==> src/rtl/countdown_timer.sv <==
// -----------------------------------------------------------------------------
// countdown_timer
//
// Loadable, prescaled, synchronous down-counter with one-shot or auto-reload
// operation and a registered one-cycle terminal-count pulse.
//
// Ports:
//   clk          in   system clock, all state changes on the rising edge
//   reset        in   asynchronous active-low reset
//   load         in   copy load_value into the count and the reload register
//   load_value   in   [WIDTH]      count to load
//   prescale     in   [PRESCALE_W] one count tick every prescale+1 clocks
//   start        in   begin counting (IDLE) or restart from reload (DONE)
//   stop         in   pause counting; count and prescaler phase are held
//   auto_reload  in   1 = periodic, 0 = one-shot (sampled at the terminal tick)
//   q            out  [WIDTH] current count (registered)
//   busy         out  high while in RUN
//   done         out  high while in DONE
//   tc           out  one-cycle terminal-count pulse (registered)
//
// Control signals are level-sampled strobes: each cycle they are resolved in
// priority order load > stop > start. busy and done together fully decode
// the FSM state (neither = IDLE), so the state is observable at the ports.
// -----------------------------------------------------------------------------
module countdown_timer #(
    parameter int WIDTH      = 4,
    parameter int PRESCALE_W = 8
) (
    input  logic                  clk,
    input  logic                  reset,
    input  logic                  load,
    input  logic [WIDTH-1:0]      load_value,
    input  logic [PRESCALE_W-1:0] prescale,
    input  logic                  start,
    input  logic                  stop,
    input  logic                  auto_reload,
    output logic [WIDTH-1:0]      q,
    output logic                  busy,
    output logic                  done,
    output logic                  tc
);

    typedef enum logic [1:0] {
        ST_IDLE = 2'd0,
        ST_RUN  = 2'd1,
        ST_DONE = 2'd2
    } state_e;

    state_e                state_q, state_d;
    logic [WIDTH-1:0]      q_q, q_d;
    logic [WIDTH-1:0]      reload_q, reload_d;
    logic [PRESCALE_W-1:0] pre_cnt_q, pre_cnt_d;
    logic                  tc_q, tc_d;

    // The prescaler only advances in RUN when neither load nor stop wins.
    logic run_ok;
    logic pre_wrap;
    logic tick;
    logic terminal;

    // >= rather than == so a prescale lowered below the current phase
    // produces a tick on the next cycle instead of wrapping the phase.
    assign run_ok   = (state_q == ST_RUN) && !load && !stop;
    assign pre_wrap = (pre_cnt_q >= prescale);
    assign tick     = run_ok && pre_wrap;
    // Count of 0 is treated like 1, so the counter never wraps to all-ones.
    assign terminal = tick && (q_q <= WIDTH'(1));

    // State register and datapath registers.
    always_ff @(posedge clk or negedge reset) begin
        if (!reset) begin
            state_q   <= ST_IDLE;
            q_q       <= '0;
            reload_q  <= '0;
            pre_cnt_q <= '0;
            tc_q      <= 1'b0;
        end else begin
            state_q   <= state_d;
            q_q       <= q_d;
            reload_q  <= reload_d;
            pre_cnt_q <= pre_cnt_d;
            tc_q      <= tc_d;
        end
    end

    // Next-state logic.
    always_comb begin
        state_d = state_q;
        if (load) begin
            state_d = ST_IDLE;
        end else if (stop) begin
            if (state_q == ST_RUN) begin
                state_d = ST_IDLE;
            end
        end else if (start && (state_q != ST_RUN)) begin
            state_d = ST_RUN;
        end else if (terminal && !auto_reload) begin
            state_d = ST_DONE;
        end
    end

    // Datapath next values.
    always_comb begin
        q_d       = q_q;
        reload_d  = reload_q;
        pre_cnt_d = pre_cnt_q;
        tc_d      = 1'b0;
        if (load) begin
            q_d       = load_value;
            reload_d  = load_value;
            pre_cnt_d = '0;
        end else if (!stop && start && (state_q == ST_DONE)) begin
            q_d       = reload_q;
            pre_cnt_d = '0;
        end else if (run_ok) begin
            if (pre_wrap) begin
                pre_cnt_d = '0;
            end else begin
                pre_cnt_d = pre_cnt_q + PRESCALE_W'(1);
            end
            if (tick) begin
                if (terminal) begin
                    tc_d = 1'b1;
                    // Reload on the terminal tick itself: no dead cycle
                    // between auto-reload periods.
                    q_d  = auto_reload ? reload_q : '0;
                end else begin
                    q_d = q_q - WIDTH'(1);
                end
            end
        end
    end

    // Outputs.
    always_comb begin
        busy = (state_q == ST_RUN);
        done = (state_q == ST_DONE);
        q    = q_q;
        tc   = tc_q;
    end

endmodule

==> config.mk <==
export PLATFORM = asap7
export DESIGN_NAME = countdown_timer
export DESIGN_NICKNAME = d
export VERILOG_FILES = /design/src/rtl/countdown_timer.sv
export SDC_FILE = /design/constraint.sdc
export NUM_CORES = 1
export LEC_CHECK = 0
export ABC_AREA = 1
export CAP_MARGIN = 5
export CELL_PAD_IN_SITES_DETAIL_PLACEMENT = 0
export CELL_PAD_IN_SITES_GLOBAL_PLACEMENT = 2
export CORE_AREA = 1 1 6.2 11.4
export CORNER = WC
export CTS_BUF_LIST = BUFx8_ASAP7_75t_R
export DETAILED_ROUTE_END_ITERATION = 6
export DIE_AREA = 0 0 7.2 12.4
export DONT_BUFFER_PORTS = 1
export GPL_TIMING_DRIVEN = 0
export PLACE_DENSITY_LB_ADDON = 0.1
export SLEW_MARGIN = 20
export SYNTH_ARGS = -nofsm -noshare
export SYNTH_HDL_FRONTEND = slang
export SYNTH_SLANG_ARGS = --single-unit
==> constraint.sdc <==
# times in ps, capacitances in fF
create_clock -name clk -period 670 [get_ports clk]
set_clock_uncertainty 20 [all_clocks]
set_input_delay 201 -clock clk [delete_from_list [all_inputs] [get_ports clk]]
set_output_delay 201 -clock clk [all_outputs]
set_load 2 [all_outputs]
After elaboration in Yosys (flattened, before gate mapping)
Cells that the tools add are included.

cells by class
  add/sub/neg operators = 2
  $lt $le $gt $ge = 2
  equal/unequal tests = 4
  mux-type cells = 20
  reduce and logical (&&, ||, !) cells = 16

operators by type and width
  kind                   count
  $mux W8                4
  $mux W4                6
  $mux W2                5
  $add A8 B1 Y8 const B  1
  $ge A8 B8 Y1           1
  $logic_and A1 B1 Y1    8
  $reduce_bool A3 Y1     2
  $mux W1                5
  $le A4 B1 Y1 const B   1
  $reduce_and A2 Y1      2
  $reduce_bool A4 Y1     1
  $sub A4 B1 Y4 const B  1
  $logic_not A1 Y1       3
  $ne A3 B2 Y1 const B   1
  $eq A2 B1 Y1 const B   1
  $eq A2 B2 Y1 const B   1
  $ne A2 B1 Y1 const B   1

storage, ports and cells
  flip-flop bits (word level) = 19
  input port bits = 18
  output and inout port bits = 7
  word-level logic and storage cells = 49

Longest topological paths before layout
Gate-level depths: netlist of the first run.

  depth after elaboration = 10
  gate-level depth with buffers = 11
  depth with buffers taken out = 11

Worst setup path before layout of the first run
OpenSTA, ideal clock, no wires.

  path type = in2reg
  from = input start
  to = register pre_cnt_q[5]
  library setup time = 36.7 ps
  data arrival time = 492.9 ps
  slack = 120.4 ps
  stages = 10
  path through = INVx1 NOR2x1 AOI21x1 NAND2x2 NAND2x2 OR2x6 NOR2x1 INVx2 OAI21x1 AOI21x1

between the ends
  cells in the longest elaborated chain, start to end = 4
  elaborated cells on any way between the ends = 5
  those cells by class = 2 x mux; 3 x reduce/logical

ends and longest elaborated chain
  element                               line  source
  from (decl)                           34    input logic start,
  $logic_and A1 B1 Y1 (*) (2 in a row)  112   end else if (!stop && start && (state_q == ST_DONE)) begin
  $mux W8                               112
  $mux W8                               108   if (load) begin
  to (signal assigned)                  81    pre_cnt_q <= pre_cnt_d;
  to (decl)                             52    logic [PRESCALE_W-1:0] pre_cnt_q, pre_cnt_d;

Mark *: on every way between the ends. The rest lies on a longest branch, timed or not.
A chain may end at the register's enable or synchronous reset.

Worst setup path in the final report of the first run
  from = input start
  to = register q_q[1], in the netlist q[1]

between the ends
  cells in the longest elaborated chain, start to end = 4
  elaborated cells on any way between the ends = 7
  those cells by class = 2 x mux; 5 x reduce/logical

ends and longest elaborated chain
  element                                                  line  source
  $logic_and A1 B1 Y1 (*) (2 in a row)                     112
  $reduce_bool A3 Y1 (no line) or $mux W4 (tied branches)  -
  $reduce_and A2 Y1 (no line) or $mux W4 (tied branches)   -
  to (signal assigned)                                     79    q_q <= q_d;
  to (decl)                                                50    logic [WIDTH-1:0] q_q, q_d;

Marked as above.

==> out/metrics.csv, run 1 <==
stage,metric,value,unit
sta,Setup TNS,0,ps
job,max_cap viols,0,
sta,f_max,1945,MHz
pwr,leakage power,216.2,nW
finish,# nets final,208,
finish,P&R area growth vs syn,17.24,%
sta,final setup fails,0,
floorplanning,FP Rows,38,
floorplanning,die height,12.40,um
worst_hold_path,Worst Hold Path EP,q[1]$_DFFE_PN0P_,
cts,htree depth,1,
detailed_routing,WL/cell,1.328,um
detailed_routing,DR vias/cell,5.000,
worst_setup_path,critical path peak fanout,10,
worst_hold_path,Hold Crit Start,q[1]$_DFFE_PN0P_,
pwr,pwr dens,2391,mW/mm^2
finish,n_diodes,0,
sta,hold slack final,76.95,ps
worst_hold_path,worst min-delay path category,reg -> reg,
synthesis,adder-cell share of the synthesized area,0,
placement,HPWL reported at the end of detailed placement,283.7,um
cts,clk sinks,19,
global_routing,pin count of the biggest net entering global routing,20,
sta,"Slew Viols, Final",0,
synthesis,mapped cell area,20.81,sq um
worst_setup_path,critical path launch point type,input pin,
placement,dpl ws,79.41,ps
cts,"Reg clk slew, reported paths",22,ps
global_routing,grt total ovfl,0,
detailed_routing,routed wire length,352,um
worst_setup_path,RR Startpoint,state_q[0]$_DFFE_PN0P_,
cts,CTS root buffer,BUFx8,
sta,final period utilization,0.7676,
floorplanning,chip width,7.200,um
worst_setup_path,reg2reg path depth,8,
worst_setup_path,crit path capture type,flop,
floorplanning,core outline area,52.63,sq um
finish,share of layout cells above drive strength 1,0.2063,
cts,"Setup Fix Bufs, Post-CTS",0,
placement,Final Wtd Congestion,0.4969,
cts,Worst-Skew Late Latency,64,ps
cts,TritonCTS clock tree,done,
worst_setup_path,r2r endpoint,q[1]$_DFFE_PN0P_,
synthesis,Cell variety after synth,24,
synthesis,Compound-Gate Fraction of Synth Area,0.1752,
detailed_routing,Final ANT Viol Nets,0,
pwr,Worst VDD drop,0.001421,V
detailed_routing,Pre-antenna DRT Iters,2,
cts,CTS Buffer Depth,2,
placement,Inst Count DP,261,
sta,min cycle time layout,514.3,ps
synthesis,Simple-Gate Fraction of Synth Area,0.3399,
sta,RSZ-0062 raised after global routing,false,
floorplanning,I/O pin count,25,
sta,Final Hold Fails,0,
synthesis,"Avg Cell Area, Syn",0.1246,sq um
worst_hold_path,Worst Hold Depth,1,
global_routing,Tot GR Track Use,0.05306,
finish,"most common cell after layout, fill and taps aside",NOR2x1,
global_routing,vias in the first global route,1421,
synthesis,main combinational cell family by area after synthesis,simple AND/OR/NAND/NOR gates,
status,status,"finished, final reports clean",
detailed_routing,DR iter-0 viols,11,
finish,final non-filler cell total,265,
global_routing,first-pass GRT wire length,596,um
sta,Slew HR,0.4731,
synthesis,Synth Warn #,1,
worst_setup_path,worst path required time,682,ps
sta,post-route setup slack,155.7,ps
placement,Port-buffer cells,0,
synthesis,Gate Count Post-Synth,167,
cts,Post-CTS Resized,0,
synthesis,register area share after synthesis,0.3462,
sta,worst slew pin tran,168.6,ps
floorplanning,die area,89.28,sq um
detailed_routing,DRC Markers,0,
worst_setup_path,Worst Setup Path Type,in -> reg,
synthesis,xor and xnor area share after synthesis,0.05396,
finish,fill cell count,324,
cts,Num CTS Buffers,3,
worst_setup_path,worst path arrival time,526,ps
cts,# hold bufs at CTS,0,
finish,Layout Utilization,0.4634,
synthesis,Yosys reg bits,19,
detailed_routing,overall via count from detail_route,1325,
worst_setup_path,R2R Setup Slk,159,ps
finish,"commonest non-fill, non-tap cells in the layout","26 x NOR2x1, 23 x NAND2x1, 19 x INVx1, 19 x DFFASRHQNx1, 19 x TIEHIx1",
floorplanning,initial core utilization,0.3953,
## layer usage
layer  vias up  GRT usage  routed length, um
M3          44     0.1119                176
M7           -          0                  0
M4          22    0.01381                 19
M2         717     0.1057                132
M5           0    0.02725                 25
M1         542          -                  -
M6           0          0                  0
## registers in the layout, indices dropped and copies added, names as in the netlist
signal,count
reload_q,4
state_q,2
pre_cnt_q,8
q,4
tc,1
## kinds of logic (layout without fill, tap and decap cells)
kind of cell    Yosys count  after routing
buf+inv                  31             35
xor+xnor                  7              7
flops                    19             19
other cells               1             19
compound gates           33             33
simple gates             76             76
## stage by stage
stage               instance area [sq um]  power, mW
detailed placement                  23.81    0.03786
global placement                    23.81    0.03777
floorplan                           21.59    0.03642
CTS                                 24.39    0.05933
global route                        24.39    0.06078
finish                              24.39    0.05832
## synth_stat cells
library cell / n / area (sq um)
AND2x2: 6 / 0.5249
AND3x1: 6 / 0.5249
AND4x1: 1 / 0.1021
AO21x1: 9 / 0.7873
AOI21x1: 11 / 1.283
AOI22x1: 2 / 0.2916
BUFx2: 5 / 0.3645
BUFx3: 1 / 0.08748
BUFx6f: 1 / 0.1458
DFFASRHQNx1: 19 / 7.203
INVx1: 19 / 0.8311
INVx2: 5 / 0.2916
NAND2x1: 23 / 2.012
NAND2x2: 3 / 0.4374
NOR2x1: 26 / 2.274
NOR2x2: 2 / 0.2916
OAI21x1: 11 / 1.283
OR2x2: 4 / 0.3499
OR2x6: 1 / 0.1750
OR3x1: 2 / 0.1750
OR4x1: 2 / 0.2041
TIEHIx1: 1 / 0.04374
XNOR2x2: 4 / 0.6415
XOR2x2: 3 / 0.4811
## area by class of cell
| class | instances | area [sq um] | area share |
|---|---|---|---|
| multi-input cells | 116 | 11.84 | 0.4854 |
| flip-flops and latches | 19 | 7.203 | 0.2953 |
| well taps | 76 | 2.216 | 0.09085 |
| inverters | 24 | 1.123 | 0.04603 |
| tie cells | 19 | 0.8311 | 0.03407 |
| plain buffers | 7 | 0.5978 | 0.02451 |
| clock buffers | 3 | 0.5249 | 0.02152 |
| clock inverters | 1 | 0.05832 | 0.002391 |
## critical path, stage by stage
cell     delay, ps
INVx1           16
NOR2x1          26
AOI21x1         84
INVx2           37
AOI21x1         46
BUFx3           60
INVx1           30
OAI21x1         21
## report_power, final
part           leakage [nW]  total (mW)  switching (mW)  internal (mW)
Combinational           166      0.0155         0.00869        0.00663
Clock                  10.6      0.0210         0.00879         0.0122
Sequential             40.0      0.0218         0.00181         0.0200
Total                   216      0.0583          0.0193         0.0388
## how the worst max path moves through the flow
stage / startpoint / endpoint / slack (ps) / depth (start not counted)
after floorplan: start / pre_cnt_q[5]$_DFFE_PN0P_ / 120 / 10
after global placement: start / q[1]$_DFFE_PN0P_ / 80 / 8
after detailed placement: start / q[1]$_DFFE_PN0P_ / 79 / 8
after CTS: start / q[1]$_DFFE_PN0P_ / 152 / 8
after global routing: state_q[0]$_DFFE_PN0P_ / pre_cnt_q[7]$_DFFE_PN0P_ / 130 / 8
final: start / q[1]$_DFFE_PN0P_ / 156 / 8
Note: power is estimated with default switching activity, not from simulation.
==> inputs of run 2 (changes only) <==
Settings changed: CORE_AREA 1 1 6.2 11.4 to 1 1 6.5 12, DIE_AREA 0 0 7.2 12.4 to 0 0 7.5 13.
Clock period 670 ps to 432 ps, I/O delays scaled along.
==> out/metrics.csv, run 2 (synthesis results as in run 1) <==
stage,metric,value,unit,change
finish,Biggest register,pre_cnt_q,,
worst_hold_path,worst min-delay path category,in -> async,,
finish,# nets final,234,,+13%
finish,fill cell count,340,,+4.9%
sta,Setup TNS,-2.822,ps,-2.822 ps
sta,Slew HR,0.7050,,+0.2319
cts,htree depth,1,,unchanged
sta,final setup fails,1,,+1
sta,"Slew Viols, Final",0,,unchanged
sta,RSZ-0062 raised after global routing,true,,
pwr,pwr dens,3412,mW/mm^2,+43%
worst_setup_path,cell with the largest stage delay on the worst path,DFFASRHQNx1,,
pwr,sequential power share,0.362,,-0.012
finish,n_diodes,0,,unchanged
detailed_routing,M2 WL,115,um,-13%
pwr,leakage power,275.9,nW,+28%
floorplanning,initial core utilization,0.3532,,-0.04207
worst_setup_path,Worst Setup SP,pre_cnt_q[5]$_DFFE_PN0P_,,
pwr,Internal,61.43,uW,+58%
cts,CTS Buffer Depth,2,,unchanged
pwr,Worst VDD drop,0.001840,V,+29%
sta,f_max,2300,MHz,
status,violated checks,negative setup slack,,
floorplanning,core outline area,58.90,sq um,+12%
sta,final period utilization,1.007,,
global_routing,pin count of the biggest net entering global routing,20,,unchanged
detailed_routing,routed wire length,412,um,+17%
detailed_routing,DRC Markers,0,,unchanged
sta,min cycle time layout,434.8,ps,
placement,dpl ws,-86.45,ps,-165.9 ps
cts,"Reg clk slew, reported paths",22,ps,about the same
finish,final non-filler cell total,295,,+11%
pwr,Gate power share,0.288,,+0.023
job,max_cap viols,0,,unchanged
finish,"most common cell after layout, fill and taps aside",NAND2x1,,
worst_setup_path,worst path arrival time,449,ps,-77 ps
worst_setup_path,crit-path most repeated cell,OAI21x1,,
cts,CTS root buffer,BUFx8,,
placement,Final Wtd Congestion,0.5125,,+3.1%
worst_setup_path,CP bufs+invs,2,,-2
worst_setup_path,critical path peak fanout,8,,-2
global_routing,grt total ovfl,0,,unchanged
detailed_routing,DR iter-0 viols,12,,+1
worst_setup_path,worst path required time,447,ps,-235 ps
detailed_routing,Final ANT Viol Nets,0,,unchanged
sta,worst slew pin tran,94.40,ps,-74.20 ps
pwr,Switching Share,0.3320,,+0.001280
floorplanning,I/O pin count,25,,unchanged
placement,HPWL reported at the end of detailed placement,327,um,+15%
sta,Final Hold Fails,0,,unchanged
floorplanning,FP Rows,40,,+5.3%
floorplanning,die area,97.50,sq um,+9.2%
pwr,Net Sw Power,30.67,uW,+59%
global_routing,first-pass GRT wire length,682,um,+14%
detailed_routing,WL/cell,1.397,um,+5.1%
detailed_routing,M3 wire length,245,um,+39%
worst_setup_path,crit path capture type,flop,,
cts,Num CTS Buffers,3,,unchanged
status,status,"complete, but fails checks",,
worst_setup_path,worst path cell trace,BUFx6f > XNOR2x2 > NOR2x1 > NAND2x1 > OAI21x1 > NAND2x2 > INVx2 > OAI21x1 > OAI21x1 > NAND2x1,,
finish,max reg flops,8,,unchanged
finish,FF/Latch Area,7.203,sq um,unchanged
placement,Port-buffer cells,0,,unchanged
finish,multi-input logic area,12.20,sq um,+3.1%
cts,TritonCTS clock tree,done,,
detailed_routing,overall via count from detail_route,1443,,+8.9%
cts,clk sinks,19,,unchanged
detailed_routing,M4 WL post-DR,33,um,+74%
worst_setup_path,RR Startpoint,pre_cnt_q[5]$_DFFE_PN0P_,,
finish,share of layout cells above drive strength 1,0.3349,,+0.1285
finish,"commonest non-fill, non-tap cells in the layout","23 x NAND2x1, 22 x BUFx2, 21 x NOR2x1, 19 x DFFASRHQNx1, 19 x TIEHIx1",,
worst_setup_path,family with the most delay on the worst path,simple AND/OR/NAND/NOR gates,,
detailed_routing,DR vias/cell,4.892,,-2.2%
global_routing,vias in the first global route,1486,,+4.6%
finish,P&R area growth vs syn,30.13,%,
worst_setup_path,critical path launch point type,flop,,
placement,Inst Count DP,265,,+1.5%
worst_setup_path,Slowest Stage Delay on Critical Path,92,ps,+8 ps
pwr,Clk pwr share,0.350,,-0.010
floorplanning,chip width,7.500,um,+4.2%
cts,Worst-Skew Late Latency,64,ps,about the same
global_routing,Tot GR Track Use,0.05587,,+0.002804
worst_setup_path,Worst Setup Path Type,reg -> reg,,
floorplanning,die height,13,um,+4.8%
sta,hold slack final,12.02,ps,-64.93 ps
sta,post-route setup slack,-2.822,ps,-158.6 ps
detailed_routing,Pre-antenna DRT Iters,2,,unchanged
[run 2: cell types whose count changed in the layout (fill, tap and decap cells not counted), moves of 2 or more]
cell,before,now
BUFx2,5,22
BUFx6f,1,3
BUFx3,1,8
NOR2x2,2,7
NOR2x1,26,21
[run 2: layout make-up]
cell class | instances | share of cell area
Multi-Input combinational cell | 116 | 0.4507
Sequential cell | 19 | 0.2660
Tap cell | 80 | 0.08616
Timing Repair Buffer | 26 | 0.07701
Inverter | 24 | 0.04416
Tie cell | 19 | 0.03069
Buffer | 7 | 0.02423
Clock buffer | 3 | 0.01939
Clock inverter | 1 | 0.001616
[run 2: worst paths after layout]
kind	to	slack, ps	cells past startpoint
max	q[0]$_DFFE_PN0P_	-3	10
min	q[2]$_DFFE_PN0P_	12	0
max reg2reg	q[0]$_DFFE_PN0P_	-3	10
min reg2reg	q[1]$_DFFE_PN0P_	77	1
max in group asynchronous	state_q[0]$_DFFE_PN0P_	364	0
min in group clk	state_q[1]$_DFFE_PN0P_	62	2
[run 2: timing repair]
action	CTS	global route
resized for setup	4	5
setup buffers	16	10
hold buffers	0	0
gates cloned	0	0
setup endpoints to repair	14	13
pin swaps	14	8
[run 2: metal layers]
metal,part of all wire,GRT usage,vias to the layer above
M1,-,-,594
M2,0.28,0.08305,785
M3,0.59,0.1366,47
M4,0.080,0.02292,17
M5,0.044,0.02588,0
M6,0,0,0
M7,0,0,-
[run 2: power by group through the flow]
| stage | Combinational, mW | Sequential [mW] | Clock, mW |
|---|---|---|---|
| 6_report | 0.0266 | 0.0335 | 0.0323 |
| 5_1_grt | 0.0283 | 0.0337 | 0.0347 |
| 4_1_cts | 0.0265 | 0.0336 | 0.0332 |
| 3_5_place_dp | 0.0248 | 0.0344 | 0 |
| 3_3_place_gp | 0.0247 | 0.0344 | 0 |
| 2_1_floorplan | 0.0228 | 0.0340 | 0 |
[run 2: stage by stage]
stage	power [mW]	instance area [sq um]	util
finish	0.09237	27.08	0.4597
global route	0.09664	27.08	0.4597
CTS	0.09328	26.14	0.4438
detailed placement	0.05927	24.20	0.4109
global placement	0.05911	24.20	0.4109
floorplan	0.05679	21.87	-
==> inputs of run 3 (changes only) <==
Settings changed: CORE_AREA 1 1 6.5 12 to 1 1 6.2 11.4, DIE_AREA 0 0 7.5 13 to 0 0 7.2 12.4, PLACE_DENSITY set to 0.79, PLACE_DENSITY_LB_ADDON 0.1 to unset.
Clock period 432 ps to 470 ps, I/O delays scaled along.
==> out/metrics.csv, run 3 (synthesis results as in run 1) <==
stage,metric,value,unit,change
status,status,"finished, final reports clean",,
floorplanning,I/O pin count,25,,unchanged
global_routing,M2 Use GR,0.1046,,+0.02155
cts,TritonCTS clock tree,done,,
cts,# hold bufs at CTS,0,,unchanged
global_routing,first-pass GRT wire length,592,um,-13%
worst_hold_path,worst min-delay path category,in -> async,,
detailed_routing,Final ANT Viol Nets,0,,unchanged
sta,"Slew Viols, Final",0,,unchanged
cts,htree depth,1,,unchanged
finish,share of layout cells above drive strength 1,0.2589,,-0.07600
sta,final setup fails,0,,-1
cts,Worst-Skew Late Latency,63,ps,about the same
floorplanning,die height,12.40,um,-4.6%
floorplanning,core outline area,52.63,sq um,-11%
cts,CTS Buffer Depth,2,,unchanged
global_routing,Tot GR Track Use,0.05138,,-0.004485
pwr,leakage power,236.0,nW,-14%
global_routing,pin count of the biggest net entering global routing,20,,unchanged
sta,min cycle time layout,457.9,ps,+23.07 ps
cts,CTS root buffer,BUFx8,,
sta,RSZ-0062 raised after global routing,true,,
floorplanning,FP Rows,38,,-5.0%
sta,f_max,2184,MHz,-5.0%
detailed_routing,M4 WL post-DR,24,um,-27%
detailed_routing,WL/cell,1.253,um,-10%
cts,Num CTS Buffers,3,,unchanged
worst_setup_path,worst path required time,483,ps,+37 ps
detailed_routing,DRC Markers,0,,unchanged
worst_setup_path,critical path launch point type,flop,,
job,max_cap viols,0,,unchanged
global_routing,grt total ovfl,0,,unchanged
detailed_routing,DR iter-0 viols,21,,+9
sta,Final Hold Fails,0,,unchanged
global_routing,GR Util M3,0.1112,,-0.02546
finish,P&R area growth vs syn,21.72,%,
detailed_routing,Pre-antenna DRT Iters,2,,unchanged
detailed_routing,overall via count from detail_route,1342,,-7.0%
global_routing,global route hottest layer,M3,,
floorplanning,initial core utilization,0.3953,,+0.04207
worst_setup_path,worst path arrival time,471,ps,+22 ps
sta,post-route setup slack,12.10,ps,+14.93 ps
sta,final period utilization,0.9742,,-0.03229
placement,Final Wtd Congestion,0.4917,,-4.1%
finish,Biggest register,pre_cnt_q,,
worst_setup_path,crit path capture type,flop,,
worst_setup_path,critical path peak fanout,10,,+2
pwr,pwr dens,3302,mW/mm^2,-3.2%
finish,n_diodes,0,,unchanged
global_routing,vias in the first global route,1376,,-7.4%
worst_setup_path,Worst Setup Path Type,reg -> reg,,
cts,clk sinks,19,,unchanged
pwr,Worst VDD drop,0.001898,V,+3.1%
sta,Setup TNS,0,ps,+2.822 ps
detailed_routing,M2 WL,119,um,+3.5%
floorplanning,die area,89.28,sq um,-8.4%
finish,Layout Utilization,0.4812,,+0.02151
sta,Slew HR,0.7079,,+0.002917
placement,dpl ws,-45.10,ps,+41.35 ps
detailed_routing,DR vias/cell,4.916,,+0.50%
finish,"commonest non-fill, non-tap cells in the layout","23 x NOR2x1, 23 x NAND2x1, 19 x DFFASRHQNx1, 19 x TIEHIx1, 18 x INVx1",,
detailed_routing,routed wire length,342,um,-17%
floorplanning,chip width,7.200,um,-4.0%
placement,Port-buffer cells,0,,unchanged
finish,# nets final,216,,-7.7%
cts,"Reg clk slew, reported paths",22,ps,about the same
finish,max reg flops,8,,unchanged
sta,worst slew pin tran,93.47,ps,-0.9333 ps
detailed_routing,M3 wire length,178,um,-27%
global_routing,grt M4 use,0.01429,,-0.008631
placement,HPWL reported at the end of detailed placement,273.7,um,-16%
[run 3: cell count changes in the layout (fill, tap and decap cells not counted)]
cell    delta
BUFx2      -9
BUFx3      -8
NOR2x1     +2
NOR2x2     -2
AND4x1     +1
AND4x2     -1
BUFx6f     -1
INVx2      +1
INVx3      -1
INVx4      -1
INVx5      +1
[run 3: layout make-up]
class / instances / area, sq um
Fill cell: 309 / 27.31
Sequential cell: 19 / 7.203
Clock buffer: 3 / 0.5249
Buffer: 7 / 0.6561
Tie cell: 19 / 0.8311
Tap cell: 76 / 2.216
Clock inverter: 1 / 0.05832
Multi-Input combinational cell: 116 / 12.07
Inverter: 24 / 1.181
Timing Repair Buffer: 8 / 0.5832
[run 3: metrics by stage]
step                      instances  cell area, sq um  power (mW)  hold WS (ps)
after floorplan                 185             21.88     0.05223         69.21
after global placement          261             24.10     0.05410         76.01
after detailed placement        261             24.10     0.05414         76.68
after CTS                       270             25.05     0.08426         22.26
after global routing            273             25.33     0.08751         20.87
final                           273             25.33     0.08364         22.67
[run 3: timing repair]
action                     4_1_cts  5_1_grt
gates cloned                     0        0
setup endpoints to repair       11        4
setup buffers                    5        3
resized for setup                0        1
pin swaps                        3        3
[run 3: routing by layer]
metal	up-vias	part of all wire
M4	21	0.070
M5	0	0.058
M2	719	0.35
M1	558	-
M7	-	0
M6	0	0
M3	44	0.52
[run 3: power breakdown]
group          leakage [nW]  switching [mW]  internal, mW
logic                   185          0.0127       0.00997
clock network          10.6          0.0123        0.0174
registers              40.0         0.00250        0.0285
total                   236          0.0275        0.0559
[run 3: final timing paths]
check / startpoint / end / slack (ps) / cells past startpoint
worst max register to register: pre_cnt_q[7]$_DFFE_PN0P_ / q[1]$_DFFE_PN0P_ / 12 / 9
max in group asynchronous: reset / pre_cnt_q[3]$_DFFE_PN0P_ / 390 / 0
min in group clk: stop / state_q[1]$_DFFE_PN0P_ / 73 / 2
worst min-delay path: reset / pre_cnt_q[3]$_DFFE_PN0P_ / 23 / 0
worst min register to register: q[1]$_DFFE_PN0P_ / q[1]$_DFFE_PN0P_ / 76 / 1
worst max-delay path: pre_cnt_q[7]$_DFFE_PN0P_ / q[1]$_DFFE_PN0P_ / 12 / 9
[run 3: critical path, cell delays in order (launching register included)]
cell         delay [ps]
DFFASRHQNx1         109
XNOR2x2              68
NOR2x1               24
NAND2x1              19
OAI21x1              44
AOI21x1              44
BUFx6f               47
NOR2x2               18
OAI21x1              19
OAI21x1              13
